File: config.mk
export PLATFORM = ihp-sg13g2
export DESIGN_NAME = pfu
export DESIGN_NICKNAME = d
export VERILOG_FILES = /design/src/rtl/pfu.sv
export SDC_FILE = /design/constraint.sdc
export NUM_CORES = 1
export LEC_CHECK = 0
export ABC_AREA = 1
export BUFFER_PORTS_ARGS = -buffer_cell sg13g2_buf_2
export CORE_MARGIN = 35
export CORE_UTILIZATION = 50
export CTS_BUF_LIST = sg13g2_buf_4 sg13g2_buf_8
export DETAILED_ROUTE_END_ITERATION = 16
export PLACE_DENSITY = 0.84
export SLEW_MARGIN = 20
export SYNTH_ARGS = -nofsm -noshare
export SYNTH_HDL_FRONTEND = slang
export SYNTH_SLANG_ARGS = --single-unit
File: constraint.sdc
create_clock -name clk_i -period 2.3 [get_ports clk_i]
set_input_delay 0.69 -clock clk_i [delete_from_list [all_inputs] [get_ports clk_i]]
set_output_delay 0.69 -clock clk_i [all_outputs]
set_load 0.1 [all_outputs]
File: src/rtl/pfu.sv
// pfu - prefetch unit for the rv32i core.
//
// Issues sequential 32-bit instruction fetches on the instruction bus. It
// queues the responses, in order, in a small fetch FIFO. The FIFO head is
// presented to id_stage over the dav/pull handshake.
// The first entry after a redirect (reset or jump) carries sofr.
// A bus error marks its entry with ferr and halts fetching until the next jump.
//
// Ports
//   clk_i, resetb_i          clock, asynchronous active-low reset
//   clk_en_i                 global clock enable; all state holds when low
//   jump_i, jump_addr_i      redirect request and target from EX
//   ireqvalid_o/ireqready_i  fetch request handshake, address on ireqaddr_o
//   irspvalid_i, irspdata_i, irsperror_i
//                            in-order fetch response
//   pfu_dav_o, pfu_pull_i    head entry valid / consume head entry
//   pfu_sofr_o, pfu_ins_o, pfu_ferr_o, pfu_pc_o
//                            head entry fields
module pfu #(
    parameter int                P_XLEN         = 32,
    parameter int                P_FIFO_DEPTH   = 4,
    parameter logic [P_XLEN-1:0] P_RESET_VECTOR = '0
) (
    input  logic              clk_i,
    input  logic              resetb_i,
    input  logic              clk_en_i,
    input  logic              jump_i,
    input  logic [P_XLEN-1:0] jump_addr_i,
    input  logic              ireqready_i,
    output logic              ireqvalid_o,
    output logic [P_XLEN-1:0] ireqaddr_o,
    input  logic              irspvalid_i,
    input  logic [31:0]       irspdata_i,
    input  logic              irsperror_i,
    output logic              pfu_dav_o,
    input  logic              pfu_pull_i,
    output logic              pfu_sofr_o,
    output logic [31:0]       pfu_ins_o,
    output logic              pfu_ferr_o,
    output logic [P_XLEN-1:0] pfu_pc_o
);

    localparam int                PW        = $clog2(P_FIFO_DEPTH);
    localparam int                CW        = PW + 1;
    localparam logic [CW:0]       DEPTH_W   = (CW+1)'(P_FIFO_DEPTH);
    localparam logic [CW-1:0]     C_ONE     = CW'(1);
    localparam logic [PW-1:0]     P_ONE     = PW'(1);
    localparam logic [P_XLEN-1:0] PC_STEP   = P_XLEN'(4);
    localparam logic [P_XLEN-1:0] ALIGN_MSK = P_XLEN'(3);

    logic [P_XLEN-1:0] fetch_pc;
    logic [P_XLEN-1:0] rsp_pc;
    logic [P_XLEN-1:0] fifo_pc  [P_FIFO_DEPTH];
    logic [31:0]       fifo_ins [P_FIFO_DEPTH];
    logic [P_FIFO_DEPTH-1:0] fifo_sofr;
    logic [P_FIFO_DEPTH-1:0] fifo_ferr;
    logic [PW-1:0]     wr_ptr;
    logic [PW-1:0]     rd_ptr;
    logic [CW-1:0]     count;
    logic [CW-1:0]     outstanding;
    logic [CW-1:0]     discard;
    logic              sofr_pend;
    logic              halted;

    logic [CW:0]       inflight;
    logic [P_XLEN-1:0] jump_tgt;
    logic              accept;
    logic              rsp;
    logic              do_jump;
    logic              do_drop;
    logic              do_write;
    logic              do_pop;

    assign pfu_dav_o  = (count != '0);
    assign ireqaddr_o = fetch_pc;
    assign pfu_sofr_o = fifo_sofr[rd_ptr];
    assign pfu_ferr_o = fifo_ferr[rd_ptr];
    assign pfu_ins_o  = fifo_ins[rd_ptr];
    assign pfu_pc_o   = fifo_pc[rd_ptr];

    always_comb begin
        // Queued plus in-flight entries are bounded by the FIFO depth.
        // As a result, every accepted request has a guaranteed slot.
        inflight    = {1'b0, count} + {1'b0, outstanding};
        ireqvalid_o = resetb_i & clk_en_i & ~halted & ~jump_i & (inflight < DEPTH_W);
        accept      = ireqvalid_o & ireqready_i;
        rsp         = clk_en_i & irspvalid_i;
        do_jump     = clk_en_i & jump_i;
        // Responses to requests issued before a redirect are dropped.
        do_drop     = rsp & (do_jump | (discard != '0));
        do_write    = rsp & ~do_drop;
        do_pop      = clk_en_i & ~jump_i & pfu_pull_i & pfu_dav_o;
        jump_tgt    = jump_addr_i & ~ALIGN_MSK;
    end

    always_ff @(posedge clk_i or negedge resetb_i) begin
        if (!resetb_i) begin
            fetch_pc    <= P_RESET_VECTOR;
            rsp_pc      <= P_RESET_VECTOR;
            wr_ptr      <= '0;
            rd_ptr      <= '0;
            count       <= '0;
            outstanding <= '0;
            discard     <= '0;
            sofr_pend   <= 1'b1;
            halted      <= 1'b0;
            fifo_sofr   <= '0;
            fifo_ferr   <= '0;
            for (int unsigned i = 0; i < unsigned'(P_FIFO_DEPTH); i++) begin
                fifo_pc[i]  <= '0;
                fifo_ins[i] <= '0;
            end
        end else begin
            outstanding <= outstanding + CW'(accept) - CW'(rsp);

            // Whatever remains in flight after this cycle's response must be discarded.
            if (do_jump)
                discard <= outstanding - CW'(rsp);
            else if (rsp && (discard != '0))
                discard <= discard - C_ONE;

            if (do_jump) begin
                wr_ptr    <= '0;
                rd_ptr    <= '0;
                count     <= '0;
                fetch_pc  <= jump_tgt;
                rsp_pc    <= jump_tgt;
                sofr_pend <= 1'b1;
                halted    <= 1'b0;
            end else begin
                if (accept)
                    fetch_pc <= fetch_pc + PC_STEP;

                if (do_write) begin
                    fifo_pc[wr_ptr]   <= rsp_pc;
                    fifo_ins[wr_ptr]  <= irspdata_i;
                    fifo_sofr[wr_ptr] <= sofr_pend;
                    fifo_ferr[wr_ptr] <= irsperror_i;
                    wr_ptr            <= wr_ptr + P_ONE;
                    rsp_pc            <= rsp_pc + PC_STEP;
                    sofr_pend         <= 1'b0;
                    if (irsperror_i)
                        halted <= 1'b1;
                end

                if (do_pop)
                    rd_ptr <= rd_ptr + P_ONE;

                case ({do_write, do_pop})
                    2'b10:   count <= count + C_ONE;
                    2'b01:   count <= count - C_ONE;
                    default: ;
                endcase
            end
        end
    end

endmodule

==> results of run 1 <==
worst min-delay path, cell delays in order, from the launching register on:
cell	delay, ns
dfrbpq_1	0.18
nand2_1	0.04
o21ai_1	0.04
power groups by stage:
stage | registers [mW] | clock network [mW] | logic [mW]
after floorplan | 10.1 | 0 | 3.67
after global placement | 9.80 | 0 | 7.21
after detailed placement | 9.85 | 0 | 7.32
after CTS | 9.78 | 3.28 | 7.38
after global routing | 9.86 | 3.48 | 7.78
final | 9.79 | 3.27 | 7.37
state kept, by name (all words and copies together) (netlist names), 3 cells and up:
name / count
fifo_ins: 128
outstanding: 3
fifo_ferr: 4
count: 3
fifo_pc: 120
fifo_sofr: 4
rsp_pc: 30
discard: 3
ireqaddr_o: 30
per-stage QoR:
| step | setup TNS (ns) | worst slack, ns |
|---|---|---|
| final | -0.0831 | -0.0385 |
| after global routing | -1.17 | -0.206 |
| after CTS | -0.121 | -0.0608 |
| after detailed placement | -0.0902 | -0.0258 |
| after global placement | 0 | 0.0681 |
| after floorplan | -0.431 | -0.137 |
logic make-up after synthesis:
logic type / share of synthesized area (%)
compound gates: 19.9
xor+xnor: 0.510
buf+inv: 6.30
flops: 56.9
mux: 0.0637
other cells: 0.0255
simple gates: 16.3
layout by cell type (no fill, tap or decap), types with 19 or more instances in the layout:
master	n
nand2_1	447
dfrbpq_1	321
o21ai_1	284
buf_1	253
a21oi_1	197
buf_2	137
inv_1	136
a22oi_1	113
buf_8	69
nand3_1	56
buf_16	52
nor2_1	45
buf_4	19
metal layers:
layer | GRT usage, % | routed length (um) | vias to the layer above | part of all wire [%]
Metal1 | - | - | 7184 | -
Metal2 | 20.3 | 31300 | 6832 | 48
Metal3 | 14.4 | 30500 | 512 | 47
Metal4 | 0.0446 | 2720 | 8 | 4.2
Metal5 | 0 | 37 | - | 0.057
path summary, 6_finish.rpt:
check                                          start                         end  slack, ns
min in group asynchronous                   resetb_i      rsp_pc[20]$_DFFE_PN0P_       0.69
setup reg to reg           ireqaddr_o[3]$_DFFE_PN0P_  ireqaddr_o[31]$_DFFE_PN0P_      -0.04
hold reg to reg            fifo_ins[104]$_DFFE_PN0P_   fifo_ins[104]$_DFFE_PN0P_       0.29
hold / removal             fifo_ins[104]$_DFFE_PN0P_   fifo_ins[104]$_DFFE_PN0P_       0.29
max in group asynchronous                   resetb_i    fifo_ins[96]$_DFFE_PN0P_       0.53
setup / recovery           ireqaddr_o[3]$_DFFE_PN0P_  ireqaddr_o[31]$_DFFE_PN0P_      -0.04
cell type report:
class | count | share of cell area (%)
Clock buffer | 57 | 3.85
Clock inverter | 1 | 0.0312
Inverter | 143 | 2.28
Multi-Input combinational cell | 1209 | 30.1
Sequential cell | 331 | 46.5
Tie cell | 4 | 0.0831
Timing Repair Buffer | 473 | 17.2
repair_timing:
action,CTS,global route
resized for setup,11,23
gates cloned,0,0
endpoints found under the setup margin,55,48
pin swaps,17,26
setup buffers,14,16
synth_stat cells:
library cell	instances
a21o_1	2
a21oi_1	198
a221oi_1	2
a22oi_1	113
and2_1	3
and3_1	1
buf_1	129
buf_2	4
buf_8	1
dfrbpq_1	331
dlygate4sd2_1	1
inv_1	140
inv_2	3
mux2_1	1
nand2_1	452
nand2_2	4
nand2b_1	2
nand3_1	56
nand3b_1	2
nand4_1	7
nor2_1	46
nor2_2	1
nor2b_1	7
nor3_1	7
nor3_2	11
o21ai_1	284
tielo	1
xnor2_1	8
xor2_1	2
==> key figures, run 1 <==
Clock tree
  – Worst skew pair latency: 0.30 ns
  – Clk root buf: buf_8
  – Post-CTS Hold Buffers: 0
  – H-tree depth: 3
  – Clk slew on worst S/H paths: 0.03 ns
  – CTS tree: built
  – Longest Clk Path Bufs: 3
  – CTS Buf Count: 51
  – CTS Sinks: 331

Synth
  – Seq/Total Area, Yosys: 56.9%
  – Synth Warn #: 1
  – Synth Register Bits: 331
  – Unique masters post-synth: 29
  – Post-Syn Area: 28500 um2
  – Area contributors post-synth: dfrbpq_1, nand2_1, o21ai_1
  – Yosys top cell by area: dfrbpq_1
  – Mapped Cells: 1819
  – Mean post-synth cell area: 15.7 um2
  – Top cell type's share of synthesized area: 56.9%

Timing
  – Max-fanout violation count: 0
  – Slew Viols, Final: 0
  – Setup violators final: 3
  – Tightest Pin Transition: 0.325 ns
  – Max Clk Rate: 428 MHz
  – Setup ws final: -0.0385 ns
  – RSZ-0062 raised after global routing: yes
  – Final hold slack: 0.290 ns
  – Skew final: 0.0153 ns
  – Fin crit share: 102%
  – Final hold vios: 0
  – Min Tclk post-route: 2.34 ns
  – Max transition margin: 87.1%

Global routing
  – Grt ovf: 0
  – Vias in the first global route: 14200
  – Largest net degree at the start of global routing: 9
  – First-pass GRT wire length: 98.4 mm
  – All-Layer GR Usage: 8.55%
  – Initial antenna violation count: 0

Worst setup path
  – Critical path required time: 2.47 ns
  – Crit Path Category: reg -> reg
  – Cell Chain, Critical Path: nand2_2, nor3_2, nand4_1, nor3_2, nand4_1, nor3_2, nand4_1, nor3_2, nand3_1, nor3_2, nand3_1, buf_4, nor3_2, nand2_2, nand2_2, nand3_1, a21oi_1
  – Worst Path Arrival: 2.51 ns
  – Highest net fanout along the worst path: 3
  – Crit path max-delay family: simple AND/OR/NAND/NOR gates
  – Slowest stage delay, CP: 0.19 ns
  – Most frequent cell on the critical path: nor3_2
  – Buf/Inv on CP: 1
  – Stages on worst setup path: 17
  – Critical Path Sink Type: flop
  – Startpoint types: flop
  – Cells on worst reg2reg path: 17
  – Slowest cell on crit path: dfrbpq_2

Layout
  – Final layout net count: 2285
  – Final non-filler cell total: 2218
  – Ant diodes: 0
  – Share of layout cells above drive strength 1: 14.4%
  – Post-layout util: 62.4%
  – Post-route design area: 34900 um2
  – Area grow syn2layout: 22.6%
  – Fillers: 2663
  – FF+latch area: 16200 um2
  – Footprint of the multi-input gates: 10500 um2

Placed design
  – DP HPWL: 49.3 mm
  – Dpl cells: 2131
  – GPL Wtd Cong: 0.544
  – I/O Buffers: 165
  – Placed instance area: 33200 um2

Run
  – Max_cap viols: 0

Detailed routing
  – Via/cell ratio: 6.55
  – Vias: 14500
  – WL/cell: 29.1 um
  – DRT Pass-1 Iters: 5
  – DRC: 0
  – Drt total wl: 64.6 mm
  – DRT antenna net count: 0
  – Iter 0 DRT Violations: 1110

Power
  – LEAKAGE: 1600 nW
  – P_int: 14.0 mW
  – Switching power of the nets: 6.48 mW
  – Worst vdd ir: 0.0146 V
  – PD cells: 585 nW/um2
  – Final total power: 20.4 mW
  – Sw Ratio: 31.7%
  – Clk pwr share: 16.0%
  – Gate power share: 36.1%
  – Reg power frac: 47.9%

Die
  – Die Area: 95300 um2
  – Starting Density: 50.9%
  – Die height: 309 um
  – # Taps: 0
  – Die Span X: 309 um
  – Row count: 62
  – # IOs: 172
  – Core footprint: 55900 um2

Status
  – Status: complete, but fails checks
  – Failing checks: setup timing

Min path
  – Hold Crit Class: reg -> reg
  – Hold Path Cell Cnt: 2
(Power assumes the default switching activity.)
==> inputs of run 2 (changes only) <==
Settings changed: CORE_UTILIZATION 50 to 35, CTS_BUF_LIST sg13g2_buf_4 sg13g2_buf_8 to sg13g2_buf_8, PLACE_DENSITY 0.84 to 0.65, RECOVER_POWER from default to 100.
==> key figures, run 2 (same netlist as run 1, synthesis figures left out) <==
Status
  – Status: complete, but fails checks
  – Failing checks: setup timing

Global routing
  – Grt ovf: 0
  – Metal4 usage: 0.0132%
  – Metal2 Use GR: 13.1%
  – Largest net degree at the start of global routing: 9
  – Metal3 Track Usage GR: 12.8%
  – First-pass GRT wire length: 98.2 mm
  – All-Layer GR Usage: 6.47%
  – Vias in the first global route: 14500
  – Initial antenna violation count: 0
  – Grt peak-use layer: Metal2

Die
  – Die Area: 126000 um2
  – # Taps: 0
  – Die height: 355 um
  – # IOs: 172
  – Starting Density: 35.7%
  – Die Span X: 355 um
  – Row count: 74
  – Core footprint: 79800 um2

Placed design
  – GPL Wtd Cong: 0.548
  – Placed instance area: 33600 um2
  – Dpl cells: 2141
  – I/O Buffers: 165
  – DP HPWL: 50.3 mm

Power
  – Worst vdd ir: 0.0117 V
  – LEAKAGE: 3030 nW
  – PD cells: 593 nW/um2
  – Final total power: 20.8 mW

Layout
  – Final layout net count: 2287
  – Fillers: 4735
  – Ant diodes: 0
  – Max FFs per register: 128
  – Footprint of the multi-input gates: 10500 um2
  – FF+latch area: 16200 um2
  – Post-layout util: 44.0%
  – Post-route design area: 35100 um2
  – Area grow syn2layout: 23.2%
  – Final non-filler cell total: 2222
  – Largest register by flop count: fifo_ins
  – Biggest regs: fifo_ins x128, fifo_pc x120
  – Share of layout cells above drive strength 1: 12.0%
  – Most frequent cells in the layout: nand2_1, dfrbpq_1, buf_1
  – Commonest non-fill, non-tap cell in the layout: nand2_1

Worst setup path
  – Worst Path Arrival: 2.55 ns
  – Crit path max-delay family: simple AND/OR/NAND/NOR gates
  – Slowest stage delay, CP: 0.20 ns
  – Critical Path Sink Type: flop
  – Crit Path Category: reg -> reg
  – Slowest cell on crit path: dfrbpq_2
  – Cell Chain, Critical Path: nand2_2, nor3_2, nand4_1, nor3_2, nand4_1, nor3_2, nand4_1, nor3_2, nand3_1, nor3_2, nand3_1, buf_1, nor2_2, buf_1, a21oi_1, o21ai_1, a22oi_1
  – Setup crit end: ireqaddr_o[28]$_DFFE_PN0P_
  – Worst R2R Setup Slack: -0.06 ns
  – Startpoint types: flop
  – Cells on worst reg2reg path: 17
  – RR Endpoint: ireqaddr_o[28]$_DFFE_PN0P_
  – Most frequent cell on the critical path: nor3_2
  – Buf/Inv on CP: 2
  – Critical path required time: 2.48 ns
  – Highest net fanout along the worst path: 4
  – Worst r2r src: ireqaddr_o[3]$_DFFE_PN0P_
  – Stages on worst setup path: 17
  – Launch point of the worst path: ireqaddr_o[3]$_DFFE_PN0P_

Timing
  – Final hold vios: 0
  – Skew final: 0.0123 ns
  – Max transition margin: 82.0%
  – RSZ-0062 raised after global routing: yes
  – Fin crit share: 103%
  – Min Tclk post-route: 2.36 ns
  – Max Clk Rate: 423 MHz
  – Slew Viols, Final: 0
  – Tightest Pin Transition: 0.451 ns
  – Max-fanout violation count: 0
  – Setup violators final: 5
  – Setup ws final: -0.0621 ns

Detailed routing
  – Drt total wl: 64.5 mm
  – Vias: 13900
  – WL/cell: 29.0 um
  – Via/cell ratio: 6.27
  – DRC: 0
  – DRT Pass-1 Iters: 4
  – DRT antenna net count: 0
  – Iter 0 DRT Violations: 639

Clock tree
  – CTS Buf Count: 51
  – CTS tree: built
  – Worst skew pair latency: 0.31 ns
  – Clk root buf: buf_8
  – Longest Clk Path Bufs: 3
  – Clk slew on worst S/H paths: 0.04 ns
  – H-tree depth: 3
  – CTS Sinks: 331
  – Post-CTS Hold Buffers: 0

Min path
  – Hold Crit Class: reg -> reg

Run
  – Max_cap viols: 0
==> run 2: worst reg2reg max path, stage delays in order, from the launching register on <==
cell	delay, ns
dfrbpq_2	0.20
nand2_2	0.06
nor3_2	0.12
nand4_1	0.19
nor3_2	0.14
nand4_1	0.16
nor3_2	0.15
nand4_1	0.19
nor3_2	0.13
nand3_1	0.14
nor3_2	0.13
nand3_1	0.12
buf_1	0.11
nor2_2	0.09
buf_1	0.12
a21oi_1	0.07
o21ai_1	0.05
a22oi_1	0.06
==> run 2: through the flow <==
stage	TNS (ns)	setup WS [ns]	hold slack (ns)
floorplan	-0.431	-0.137	0.262
global placement	0	0.0378	0.278
detailed placement	0	0.0262	0.281
CTS	0	0.000502	0.291
global route	-1.73	-0.263	0.299
finish	-0.198	-0.0621	0.288
==> run 2: layout make-up <==
cell class	count	area share [%]
multi-input combinational	1209	29.9
sequential	331	46.3
inverter	143	2.24
timing repair buffer	475	17.6
clock buffer	57	3.83
clock inverter	3	0.0569
tie	4	0.0828
==> run 2: per-layer routing <==
metal	wire [um]	vias up
Metal4	915	3
Metal2	28700	6524
Metal3	34900	211
Metal1	-	7190
Metal5	11	-
==> run 2: report_power, final <==
part,internal [mW],switching [mW]
logic,3.08,4.64
clock network,1.83,1.49
registers,9.34,0.432
total,14.3,6.56
==> run 2: how the worst min path moves through the flow <==
stage                              startpoint                         to  slack (ns)  cells after the start
floorplan                  halted$_DFFE_PN0P_         halted$_DFFE_PN0P_        0.26                      2
global placement    fifo_ins[112]$_DFFE_PN0P_  fifo_ins[112]$_DFFE_PN0P_        0.28                      2
detailed placement   fifo_ins[53]$_DFFE_PN0P_   fifo_ins[53]$_DFFE_PN0P_        0.28                      2
CTS                   fifo_pc[55]$_DFFE_PN0P_    fifo_pc[55]$_DFFE_PN0P_        0.29                      2
global route          fifo_ins[4]$_DFFE_PN0P_    fifo_ins[4]$_DFFE_PN0P_        0.30                      2
finish                 fifo_pc[4]$_DFFE_PN0P_     fifo_pc[4]$_DFFE_PN0P_        0.29                      2
==> run 2: timing repair <==
item / 4_1_cts / 5_1_grt
setup endpoints to repair: 51 / 64
gates cloned: 0 / 0
setup buffers: 2 / 19
pin swaps: 7 / 16
gates resized for setup: 10 / 32
